### src/rtl/memory_access.sv
// Memory stage: one req/ack data-memory transaction per load/store, with sized store lanes and load extension.
// Optional `MEM_MISALIGN_CHECK_EN turns misaligned H/W accesses into bus-free DONE results flagged by misalign_o.
module memory_access #(
   parameter int XLEN = 32
) (
   input  logic            clk_i,
   input  logic            rst,
   input  logic            execute_vaild_i,
   input  logic [XLEN-1:0] ED_valE_i,
   input  logic [XLEN-1:0] ED_valB_i,
   input  logic            ED_mem_read_i,
   input  logic            ED_mem_write_i,
   input  logic [2:0]      ED_funct3_i,
   input  logic            write_back_allow_in_i,
   output logic            memory_ready_o,
   output logic [XLEN-1:0] M_valM_o,
   output logic            dmem_req_o,
   output logic            dmem_we_o,
   output logic [XLEN-1:0] dmem_addr_o,
   output logic [XLEN-1:0] dmem_wdata_o,
   output logic [3:0]      dmem_wstrb_o,
   input  logic            dmem_ack_i,
   input  logic [XLEN-1:0] dmem_rdata_i,
   output logic            misalign_o
);

   typedef enum logic [1:0] {IDLE, BUSY, DONE} state_t;

   state_t          state_reg, state_next;
   logic            req_reg, we_reg, misalign_reg;
   logic [XLEN-1:0] addr_reg, wdata_reg, data_reg;
   logic [3:0]      wstrb_reg;
   logic [1:0]      off_reg;
   logic [2:0]      funct3_reg;

   logic            mem_op, misaligned;
   logic [1:0]      off;
   logic [3:0]      st_strb;
   logic [XLEN-1:0] st_wdata, ld_lane, ld_ext;

   assign mem_op = execute_vaild_i & (ED_mem_read_i | ED_mem_write_i);
   assign off    = ED_valE_i[1:0];

`ifdef MEM_MISALIGN_CHECK_EN
   assign misaligned = ((ED_funct3_i[1:0] == 2'b01) && off[0]) ||
                       (ED_funct3_i[1] && (off != 2'b00));
`else
   assign misaligned = 1'b0;
`endif

   // Store lanes: replicate the datum across the word, strobes pick the bytes that land.
   always_comb begin
      st_strb  = 4'b1111;
      st_wdata = ED_valB_i;
      case (ED_funct3_i[1:0])
         2'b00: begin
            st_strb  = 4'b0001 << off;
            st_wdata = {(XLEN/8){ED_valB_i[7:0]}};
         end
         2'b01: begin
            st_strb  = 4'b0011 << off;
            st_wdata = {(XLEN/16){ED_valB_i[15:0]}};
         end
         default: ;
      endcase
   end

   // Load extraction uses the offset/size captured when the request was issued.
   always_comb begin
      ld_lane = dmem_rdata_i >> {off_reg, 3'b000};
      ld_ext  = ld_lane;
      case (funct3_reg[1:0])
         2'b00:   ld_ext = {{(XLEN-8){ld_lane[7] & ~funct3_reg[2]}}, ld_lane[7:0]};
         2'b01:   ld_ext = {{(XLEN-16){ld_lane[15] & ~funct3_reg[2]}}, ld_lane[15:0]};
         default: ld_ext = dmem_rdata_i;
      endcase
   end

   always_ff @(posedge clk_i or negedge rst) begin
      if (!rst) state_reg <= IDLE;
      else      state_reg <= state_next;
   end

   always_comb begin
      state_next     = state_reg;
      memory_ready_o = 1'b0;
      M_valM_o       = '0;
      case (state_reg)
         IDLE: begin
            memory_ready_o = ~mem_op;
            if (mem_op) state_next = misaligned ? DONE : BUSY;
         end
         BUSY: begin
            if (dmem_ack_i) state_next = execute_vaild_i ? DONE : IDLE;
         end
         DONE: begin
            memory_ready_o = 1'b1;
            M_valM_o       = data_reg;
            if (write_back_allow_in_i || !execute_vaild_i) state_next = IDLE;
         end
         default: state_next = IDLE;
      endcase
   end

   always_ff @(posedge clk_i or negedge rst) begin
      if (!rst) begin
         req_reg      <= 1'b0;
         we_reg       <= 1'b0;
         addr_reg     <= '0;
         wdata_reg    <= '0;
         wstrb_reg    <= '0;
         data_reg     <= '0;
         misalign_reg <= 1'b0;
         off_reg      <= '0;
         funct3_reg   <= '0;
      end else begin
         case (state_reg)
            IDLE: begin
               if (mem_op) begin
                  if (misaligned) begin
                     misalign_reg <= 1'b1;
                     data_reg     <= '0;
                  end else begin
                     req_reg    <= 1'b1;
                     we_reg     <= ED_mem_write_i;
                     addr_reg   <= {ED_valE_i[XLEN-1:2], 2'b00};
                     wdata_reg  <= st_wdata;
                     wstrb_reg  <= st_strb;
                     off_reg    <= off;
                     funct3_reg <= ED_funct3_i;
                  end
               end
            end
            BUSY: begin
               // A flush here never cuts the bus transaction short.
               if (dmem_ack_i) begin
                  req_reg  <= 1'b0;
                  data_reg <= we_reg ? '0 : ld_ext;
               end
            end
            DONE: begin
               if (write_back_allow_in_i || !execute_vaild_i) misalign_reg <= 1'b0;
            end
            default: ;
         endcase
      end
   end

   assign dmem_req_o   = req_reg;
   assign dmem_we_o    = we_reg;
   assign dmem_addr_o  = addr_reg;
   assign dmem_wdata_o = wdata_reg;
   assign dmem_wstrb_o = wstrb_reg;
   assign misalign_o   = misalign_reg;

endmodule

### config.mk
export PLATFORM = ihp-sg13g2
export DESIGN_NAME = memory_access
export DESIGN_NICKNAME = d
export VERILOG_FILES = /design/src/rtl/memory_access.sv
export SDC_FILE = /design/constraint.sdc
export NUM_CORES = 1
export LEC_CHECK = 0
export CAP_MARGIN = 20
export CORE_MARGIN = 24
export CORE_UTILIZATION = 55
export DETAILED_ROUTE_END_ITERATION = 8
export DONT_BUFFER_PORTS = 1
export PLACE_DENSITY = 0.8
export SYNTH_ARGS = -nofsm -noshare
export SYNTH_HDL_FRONTEND = slang
export SYNTH_SLANG_ARGS = --single-unit
### constraint.sdc
create_clock -name clk_i -period 3.02 [get_ports clk_i]
set_clock_uncertainty 0.1 [all_clocks]
set_input_delay 0.604 -clock clk_i [delete_from_list [all_inputs] [get_ports clk_i]]
set_output_delay 0.604 -clock clk_i [all_outputs]
set_load 0.01 [all_outputs]
==> impl_metrics.json, run 1 <==
{
  "status": "finished with violations",
  "violations": "fanout limit",
  "grt_pass1_vias": 3971,
  "yosysWarnings": 1,
  "io_pins": 210,
  "post_cts_resized": 0,
  "holdCritPathClass": "register to register",
  "min_path_cells": 2,
  "r2r_slack_ns": 1.40,
  "grt_pass1_wl_mm": 32.4,
  "r2r_cells": 6,
  "detail-route-antenna-nets": 0,
  "crit_type": "register to primary output",
  "cp-end-kind": "primary output",
  "drt_wl_total_mm": 22.2,
  "cpMostUsedCell": "buf_1",
  "power_density_nw_per_um2": 399,
  "antennaDiodeCount": 0,
  "worst-path-max-fanout": 8,
  "ys_types": 28,
  "cts_root_buffer": "buf_4",
  "drive_gt1_share_pct": 4.74,
  "cts_setup_buffers": 0,
  "drv_fanout": 1,
  "rows": 34,
  "insertion_delay_ns": 0.34,
  "drt_iter0_drc": 243,
  "hold_ws_ns": 0.184,
  "viasPerCell": 7.04,
  "drc": 0,
  "antenna_found_initial": 0,
  "die-area_um2": 33400,
  "wl_metal2_mm": 11.4,
  "worst_slew_pin_slew_ns": 0.430,
  "wl_metal3_mm": 10.3,
  "firstDrtPassIters": 4,
  "coreArea_um2": 17300,
  "grt-ovfl-total": 0,
  "worstPathArrival_ns": 1.51,
  "num_tap_cells": 0,
  "tns_ns": 0,
  "yosysSeqAreaShare_pct": 52.6,
  "wl_metal4_um": 512,
  "slew_headroom_pct": 82.9,
  "cts.sinks": 107,
  "cp_slowest_stage_delay_ns": 0.37,
  "start_kind": "register",
  "finalHoldViolCount": 0,
  "grt_max_degree": 108,
  "grt_usage_pct": 8.81,
  "netlist_instances": 527,
  "vias": 3856,
  "clk_pin_slew_ns": 0.04,
  "setup_viol": 0,
  "io_buffer_count": 0,
  "die_height_um": 183,
  "period_minus_slack_ns": 2.22,
  "initial_core_util_pct": 57.7,
  "ir_worst_vdd_v": 0.00631,
  "die_w_um": 183,
  "cts_hold_buf": 0,
  "drv_cap": 0,
  "slowest_stage": "nor2b_1",
  "rsz0062_at_grt": "false",
  "fin_nets": 651,
  "ys_ff_latch": 107,
  "netlist_area_um2": 9970,
  "area_growth_pct": 2.71,
  "slew_viol_final": 0,
  "r2r_end": "dmem_wdata_o[22]$_DFFE_PN0P_",
  "fillers": 890,
  "routabilityCongestion": 0.603,
  "hpwl_mm": 17.9,
  "fmax_ghz": 0.451,
  "cp.required_ns": 2.32,
  "clk_path_buf_depth": 2,
  "routedWlPerCell_um": 40.5,
  "rr_startpoint": "state_reg[0]$_DFFE_PN0P_",
  "numCtsBuffers": 17,
  "htreeDepth": 4,
  "hp-start": "data_reg[1]$_DFFE_PN0P_",
  "postSynthAreaPerCell_um2": 18.9,
  "post-route-period-util_pct": 73.5,
  "crit_chain": "nor2b_1 -> buf_1 -> buf_1 -> and2_1",
  "cts_tree": "done",
  "p_leak_uw": 0.500,
  "whs_endpoint": "data_reg[1]$_DFFE_PN0P_"
}
how the worst max path moves through the flow:
stage                                         from                           end  depth (start not counted)
after floorplan                      ED_mem_read_i                memory_ready_o                          3
after global placement               ED_mem_read_i  dmem_wdata_o[18]$_DFFE_PN0P_                          7
after detailed placement             ED_mem_read_i  dmem_wdata_o[22]$_DFFE_PN0P_                          7
after CTS                 state_reg[1]$_DFFE_PN0P_                  M_valM_o[17]                          4
after global routing      state_reg[1]$_DFFE_PN0P_                  M_valM_o[31]                          4
final                     state_reg[1]$_DFFE_PN0P_                  M_valM_o[17]                          4
placed cells by master (no fill, tap or decap):
cell type / instances
buf_8: 16
nand3_1: 39
a21oi_1: 37
and2_1: 47
or2_1: 3
nor2_1: 15
nor4_2: 2
buf_4: 1
nor2b_1: 20
a21o_1: 8
mux4_1: 1
a22oi_1: 3
nor3_1: 2
nand2_2: 1
buf_1: 38
o21ai_1: 31
buf_2: 3
inv_1: 19
a21oi_2: 1
mux2_1: 94
tielo: 3
dfrbpq_1: 107
a221oi_1: 7
nand3b_1: 2
nand2_1: 36
nand2b_1: 10
nor2b_2: 1
inv_2: 1
through the flow:
step	setup WS (ns)	instances	power, uW	utilization, %	area (um2)
floorplan	1.45	529	3190	-	9980
global placement	1.08	526	3330	56.9	9820
detailed placement	0.923	526	3370	56.9	9820
CTS	0.753	548	4110	59.3	10200
global route	0.634	548	4250	59.3	10200
finish	0.801	548	4080	59.3	10200
report_power, final:
part,switching (uW),internal (uW)
Sequential,274,2480
Clock,339,405
Combinational,255,335
worst max-delay path: cells and delay by family (launching register included):
family,cells,cell delay [ns]
buf+inv,2,0.41
flops,1,0.24
simple gates,2,0.53
cell type report:
type / instances / area, um2 / area share [%]
clock buffer: 17 / 392 / 3.83
clock inverter: 5 / 27.2 / 0.266
inverter: 15 / 83.5 / 0.815
multi-input combinational: 360 / 4170 / 40.7
sequential: 107 / 5240 / 51.2
tie: 3 / 21.8 / 0.213
timing repair buffer: 41 / 303 / 2.96
cells by family (layout without fill, tap and decap cells):
logic type             count (synthesis)  in the layout  share of synthesized area (%)
DFF                                  107            107                           52.6
and+or+nand+nor                      178            178                           15.7
other                                  1              3                         0.0728
AOI/OAI and AO/OA                     87             87                           8.70
buffers and inverters                 59             78                           5.51
muxes                                 95             95                           17.5
synthesized netlist by cell type:
library cell	instances	area share (%)
nor4_2	2	0.44
mux4_1	1	0.38
buf_2	15	1.4
or2_1	3	0.27
nand3b_1	2	0.25
inv_1	14	0.76
a22oi_1	3	0.33
a221oi_1	7	1.0
dfrbpq_1	107	53
buf_8	6	1.4
nand3_1	39	3.5
a21oi_1	37	3.4
nand2_2	1	0.11
nor2b_1	20	1.8
nand2b_1	10	0.91
and2_1	47	4.3
tielo	1	0.073
buf_1	20	1.5
inv_2	1	0.073
nor2b_2	1	0.13
buf_4	3	0.44
nand2_1	36	2.6
nor2_1	15	1.1
a21o_1	8	1.0
nor3_1	2	0.18
a21oi_2	1	0.15
mux2_1	94	17
o21ai_1	31	2.8
metal layers:
metal	up-vias	share of wire, %	global-route usage, %
Metal1	1932	-	-
Metal5	-	0	0
Metal3	85	47	14.4
Metal2	1839	51	21.4
Metal4	0	2.3	0.201
No activity file was read; power rests on OpenSTA's default activity.
==> run 2, diff against run 1 <==
==> constraint.sdc (replaced) <==
create_clock -name clk_i -period 2.1 [get_ports clk_i]
set_clock_uncertainty 0.1 [all_clocks]
set_input_delay 0.42 -clock clk_i [delete_from_list [all_inputs] [get_ports clk_i]]
set_output_delay 0.42 -clock clk_i [all_outputs]
set_load 0.01 [all_outputs]
==> impl_metrics.json, run 2 (same netlist as run 1, synthesis figures left out) <==
{
  "status": "finished with violations",
  "violations": "fanout limit",
  "start_kind": "register",
  "area_growth_pct": 3.02,
  "fin_nets": 652,
  "antennaDiodeCount": 0,
  "viasPerCell": 6.83,
  "io_pins": 210,
  "setup_viol": 0,
  "die-area_um2": 33400,
  "drv_cap": 0,
  "antenna_found_initial": 0,
  "drv_fanout": 1,
  "htreeDepth": 4,
  "drc": 0,
  "instances_no_fill": 549,
  "cts_hold_buf": 0,
  "cp.required_ns": 1.58,
  "die_w_um": 183,
  "drive_gt1_share_pct": 5.10,
  "drt_wl_total_mm": 21.6,
  "grt_usage_pct": 8.50,
  "rr_startpoint": "off_reg[0]$_DFFE_PN0P_",
  "grt-ovfl-total": 0,
  "insertion_delay_ns": 0.33,
  "place_area_um2": 9850,
  "clk_path_buf_depth": 2,
  "holdCritPathClass": "input pin to asynchronous set/reset pin",
  "period_minus_slack_ns": 1.96,
  "rsz0062_at_grt": "false",
  "tns_ns": 0,
  "power_density_nw_per_um2": 570,
  "detail-route-antenna-nets": 0,
  "p_leak_uw": 0.502,
  "rows": 34,
  "drt_iter0_drc": 189,
  "slew_headroom_pct": 81.9,
  "utilization_pct": 59.5,
  "cts_root_buffer": "buf_4",
  "worstPathArrival_ns": 1.44,
  "worst-path-max-fanout": 8,
  "hold_ws_ns": 0.0874,
  "ir_worst_vdd_v": 0.00356,
  "slew_viol_final": 0,
  "routabilityCongestion": 0.607,
  "r2r_slack_ns": 0.64,
  "fmax_ghz": 0.510,
  "post_cts_resized": 0,
  "regArea_um2": 5240,
  "firstDrtPassIters": 4,
  "num_tap_cells": 0,
  "grt_pass1_wl_mm": 31.3,
  "cts_setup_buffers": 0,
  "routedWlPerCell_um": 39.3,
  "cts.sinks": 107,
  "worst_slew_pin_slew_ns": 0.453,
  "crit_type": "register to primary output",
  "stdcell_area_um2": 10300,
  "dp_cells": 527,
  "most-common-layout-cells": "107 x dfrbpq_1, 94 x mux2_1, 47 x and2_1",
  "post-route-period-util_pct": 93.5,
  "cp-end-kind": "primary output",
  "r2r_end": "data_reg[18]$_DFFE_PN0P_",
  "grt_max_degree": 108,
  "grt_pass1_vias": 3835,
  "hpwl_mm": 17.4,
  "r2r_cells": 6,
  "die_height_um": 183,
  "finalHoldViolCount": 0,
  "fillers": 867,
  "cts_tree": "done",
  "numCtsBuffers": 17,
  "wl_metal4_um": 501,
  "layout_commonest_cell": "dfrbpq_1",
  "clk_pin_slew_ns": 0.04,
  "io_buffer_count": 0,
  "wl_metal3_mm": 10.1,
  "vias": 3752,
  "coreArea_um2": 17300,
  "wl_metal2_mm": 10.9,
  "multi_input_area_um2": 4170,
  "initial_core_util_pct": 57.7
}
## run 2: cell types whose count changed in the layout (fill, tap and decap cells not counted)
cell,before,now
buf_1,38,37
buf_4,1,2
buf_8,16,17
## run 2: worst max-delay path by stage
stage / cells past startpoint / slack, ns / end / startpoint
CTS: 4 / 0.09 / M_valM_o[0] / state_reg[1]$_DFFE_PN0P_
floorplan: 6 / 0.81 / funct3_reg[1]$_DFFE_PN0P_ / ED_mem_read_i
global placement: 4 / 0.48 / M_valM_o[0] / state_reg[1]$_DFFE_PN0P_
global route: 4 / 0.03 / M_valM_o[0] / state_reg[1]$_DFFE_PN0P_
finish: 4 / 0.14 / M_valM_o[1] / state_reg[1]$_DFFE_PN0P_
detailed placement: 4 / 0.49 / M_valM_o[0] / state_reg[1]$_DFFE_PN0P_
## run 2: per-stage QoR
stage,setup WS (ns),total power (uW)
2_1_floorplan,0.812,4580
3_3_place_gp,0.480,4790
3_5_place_dp,0.490,4830
4_1_cts,0.0896,5900
5_1_grt,0.0251,6100
6_report,0.137,5850
## run 2: where the power goes
part           internal [uW]  switching, uW  total [uW]
clock                    582            486        1070
sequential              3560            374        3930
combinational            484            366         850
## run 2: layer usage
metal   share of wire (%)  track usage, %
Metal2                 51            20.6
Metal3                 47            14.1
Metal4                2.3               0
Metal5                  0               0
## run 2: cell type report
| type | instances | area share (%) |
|---|---|---|
| Inverter | 15 | 0.813 |
| Sequential cell | 107 | 51.0 |
| Multi-Input combinational cell | 360 | 40.6 |
| Clock buffer | 17 | 3.82 |
| Timing Repair Buffer | 42 | 3.25 |
| Clock inverter | 5 | 0.265 |
| Tie cell | 3 | 0.212 |
## run 2: critical path, cell delays in order, from the launching register on
cell and delay (ns):
dfrbpq_1 0.24, nor2b_1 0.42, buf_4 0.25, buf_1 0.09, and2_1 0.12
==> run 3, diff against run 2 <==
==> config.mk (replaced) <==
export PLATFORM = ihp-sg13g2
export DESIGN_NAME = memory_access
export DESIGN_NICKNAME = d
export VERILOG_FILES = /design/src/rtl/memory_access.sv
export SDC_FILE = /design/constraint.sdc
export NUM_CORES = 1
export LEC_CHECK = 0
export BUFFER_PORTS_ARGS = -buffer_cell sg13g2_buf_2
export CAP_MARGIN = 20
export CORE_MARGIN = 24
export CORE_UTILIZATION = 52
export DETAILED_ROUTE_END_ITERATION = 8
export MAX_ROUTING_LAYER = Metal4
export PLACE_DENSITY = 0.9
export SYNTH_ARGS = -nofsm -noshare
export SYNTH_HDL_FRONTEND = slang
export SYNTH_SLANG_ARGS = --single-unit
==> impl_metrics.json, run 3 (same netlist as run 1, synthesis figures left out) <==
{
  "grt_pass1_wl_mm": 36.8,
  "cpMostUsedCell": "buf_2",
  "vias": 4780,
  "crit_chain": "nor2b_1 -> buf_2 -> buf_1 -> and2_1 -> buf_2",
  "grt_pass1_vias": 5094,
  "most-common-layout-cells": "211 x buf_2, 107 x dfrbpq_1, 94 x mux2_1",
  "fin_nets": 888,
  "io_pins": 210,
  "post-route-period-util_pct": 92.1,
  "power.internal_uw": 4870,
  "setup_viol": 0,
  "cts_tree": "done",
  "worst_slew_pin_slew_ns": 0.349,
  "num_tap_cells": 0,
  "io_buffer_count": 206,
  "slew_viol_final": 0,
  "clk_pin_slew_ns": 0.04,
  "die_w_um": 186,
  "die-area_um2": 34800,
  "die_height_um": 186,
  "worst-path-max-fanout": 8,
  "slowest_stage": "nor2b_1",
  "detail-route-antenna-nets": 0,
  "worstPathArrival_ns": 1.41,
  "finalHoldViolCount": 0,
  "area_growth_pct": 23.7,
  "utilization_pct": 67.5,
  "grt_usage_pct": 13.1,
  "crit_type": "register to primary output",
  "clk_path_buf_depth": 2,
  "insertion_delay_ns": 0.34,
  "firstDrtPassIters": 4,
  "layout_commonest_cell": "buf_2",
  "antenna_found_initial": 0,
  "grt_max_degree": 17,
  "fmax_ghz": 0.517,
  "routedWlPerCell_um": 32.0,
  "slew_headroom_pct": 86.1,
  "swShare_pct": 22.5,
  "cts_setup_buffers": 0,
  "cts_root_buffer": "buf_4",
  "drt_iter0_drc": 281,
  "regArea_um2": 5240,
  "pwr-share-comb_pct": 22.4,
  "post_cts_resized": 0,
  "drc": 0,
  "power_density_nw_per_um2": 509,
  "drv_fanout": 1,
  "period_minus_slack_ns": 1.93,
  "clkPwrFrac_pct": 17.0,
  "hold_ws_ns": 0.149,
  "pwr-share-seq_pct": 60.6,
  "htreeDepth": 4,
  "routabilityCongestion": 0.763,
  "status": "finished with violations",
  "drv_cap": 0,
  "coreArea_um2": 18300,
  "cp-end-kind": "primary output",
  "rows": 35,
  "multi_input_area_um2": 4170,
  "cts_hold_buf": 0,
  "rsz0062_at_grt": "false",
  "grt-ovfl-total": 0,
  "start_kind": "register",
  "antennaDiodeCount": 0,
  "initial_core_util_pct": 54.5,
  "cp.required_ns": 1.58,
  "power_switching_uw": 1410,
  "cp_slowest_stage_delay_ns": 0.32,
  "tns_ns": 0,
  "fillers": 829,
  "viasPerCell": 6.09,
  "hpwl_mm": 21.1,
  "cts.sinks": 107,
  "violations": "fanout limit",
  "numCtsBuffers": 17,
  "p_leak_uw": 0.466,
  "ir_worst_vdd_v": 0.00516,
  "holdCritPathClass": "input pin to register",
  "drt_wl_total_mm": 25.1,
  "drive_gt1_share_pct": 29.8
}
## run 3: cell count changes in the layout (fill, tap and decap cells not counted), sizes merged
| cell | change |
|---|---|
| buf | +236 |
## run 3: power by group through the flow
| stage | logic, uW | registers [uW] | clock network (uW) |
|---|---|---|---|
| CTS | 1410 | 3810 | 1090 |
| detailed placement | 1410 | 3830 | 0 |
| global placement | 1360 | 3810 | 0 |
| finish | 1410 | 3810 | 1070 |
| global route | 1520 | 3860 | 1160 |
| floorplan | 773 | 3810 | 0 |
## run 3: final cells by class
| type | instances | share of cell area (%) |
|---|---|---|
| flip-flops and latches | 107 | 42.5 |
| multi-input cells | 360 | 33.8 |
| repair buffers | 278 | 19.5 |
| clock buffers | 17 | 3.18 |
| inverters | 15 | 0.676 |
| clock inverters | 5 | 0.221 |
| tie cells | 3 | 0.176 |
## run 3: final timing paths
kind | from | end | slack [ns] | cells after the start
worst max register to register | off_reg[0]$_DFFE_PN0P_ | data_reg[17]$_DFFE_PN0P_ | 0.59 | 6
max in group asynchronous | rst | dmem_addr_o[13]$_DFFE_PN0P_ | 1.05 | 4
worst max-delay path | state_reg[1]$_DFFE_PN0P_ | M_valM_o[6] | 0.17 | 5
worst min-delay path | execute_vaild_i | state_reg[1]$_DFFE_PN0P_ | 0.15 | 3
worst min register to register | data_reg[0]$_DFFE_PN0P_ | data_reg[0]$_DFFE_PN0P_ | 0.19 | 2
min in group asynchronous | rst | dmem_addr_o[31]$_DFFE_PN0P_ | 0.23 | 1
## run 3: metrics by stage
step | area [um2] | power (uW) | std cells | setup WS [ns]
6_report | 12300 | 6280 | 785 | 0.166
5_1_grt | 12300 | 6550 | 785 | 0.0454
4_1_cts | 12300 | 6310 | 785 | 0.145
3_5_place_dp | 11900 | 5240 | 763 | 0.450
3_3_place_gp | 11900 | 5170 | 763 | 0.483
2_1_floorplan | 9980 | 4580 | 529 | 0.812
## run 3: worst max-delay path: cells and delay by family (launching register included)
kind          cells  cell delay [ns]
flops             1             0.24
buf+inv           3             0.40
simple gates      2             0.44
## run 3: routing by layer
| layer | GRT usage (%) | wire length, um | vias to the layer above |
|---|---|---|---|
| Metal3 | 15.6 | 11500 | 148 |
| Metal2 | 23.1 | 12800 | 2232 |
| Metal5 | - | 0 | - |
| Metal1 | - | - | 2400 |
| Metal4 | 0.104 | 779 | 0 |
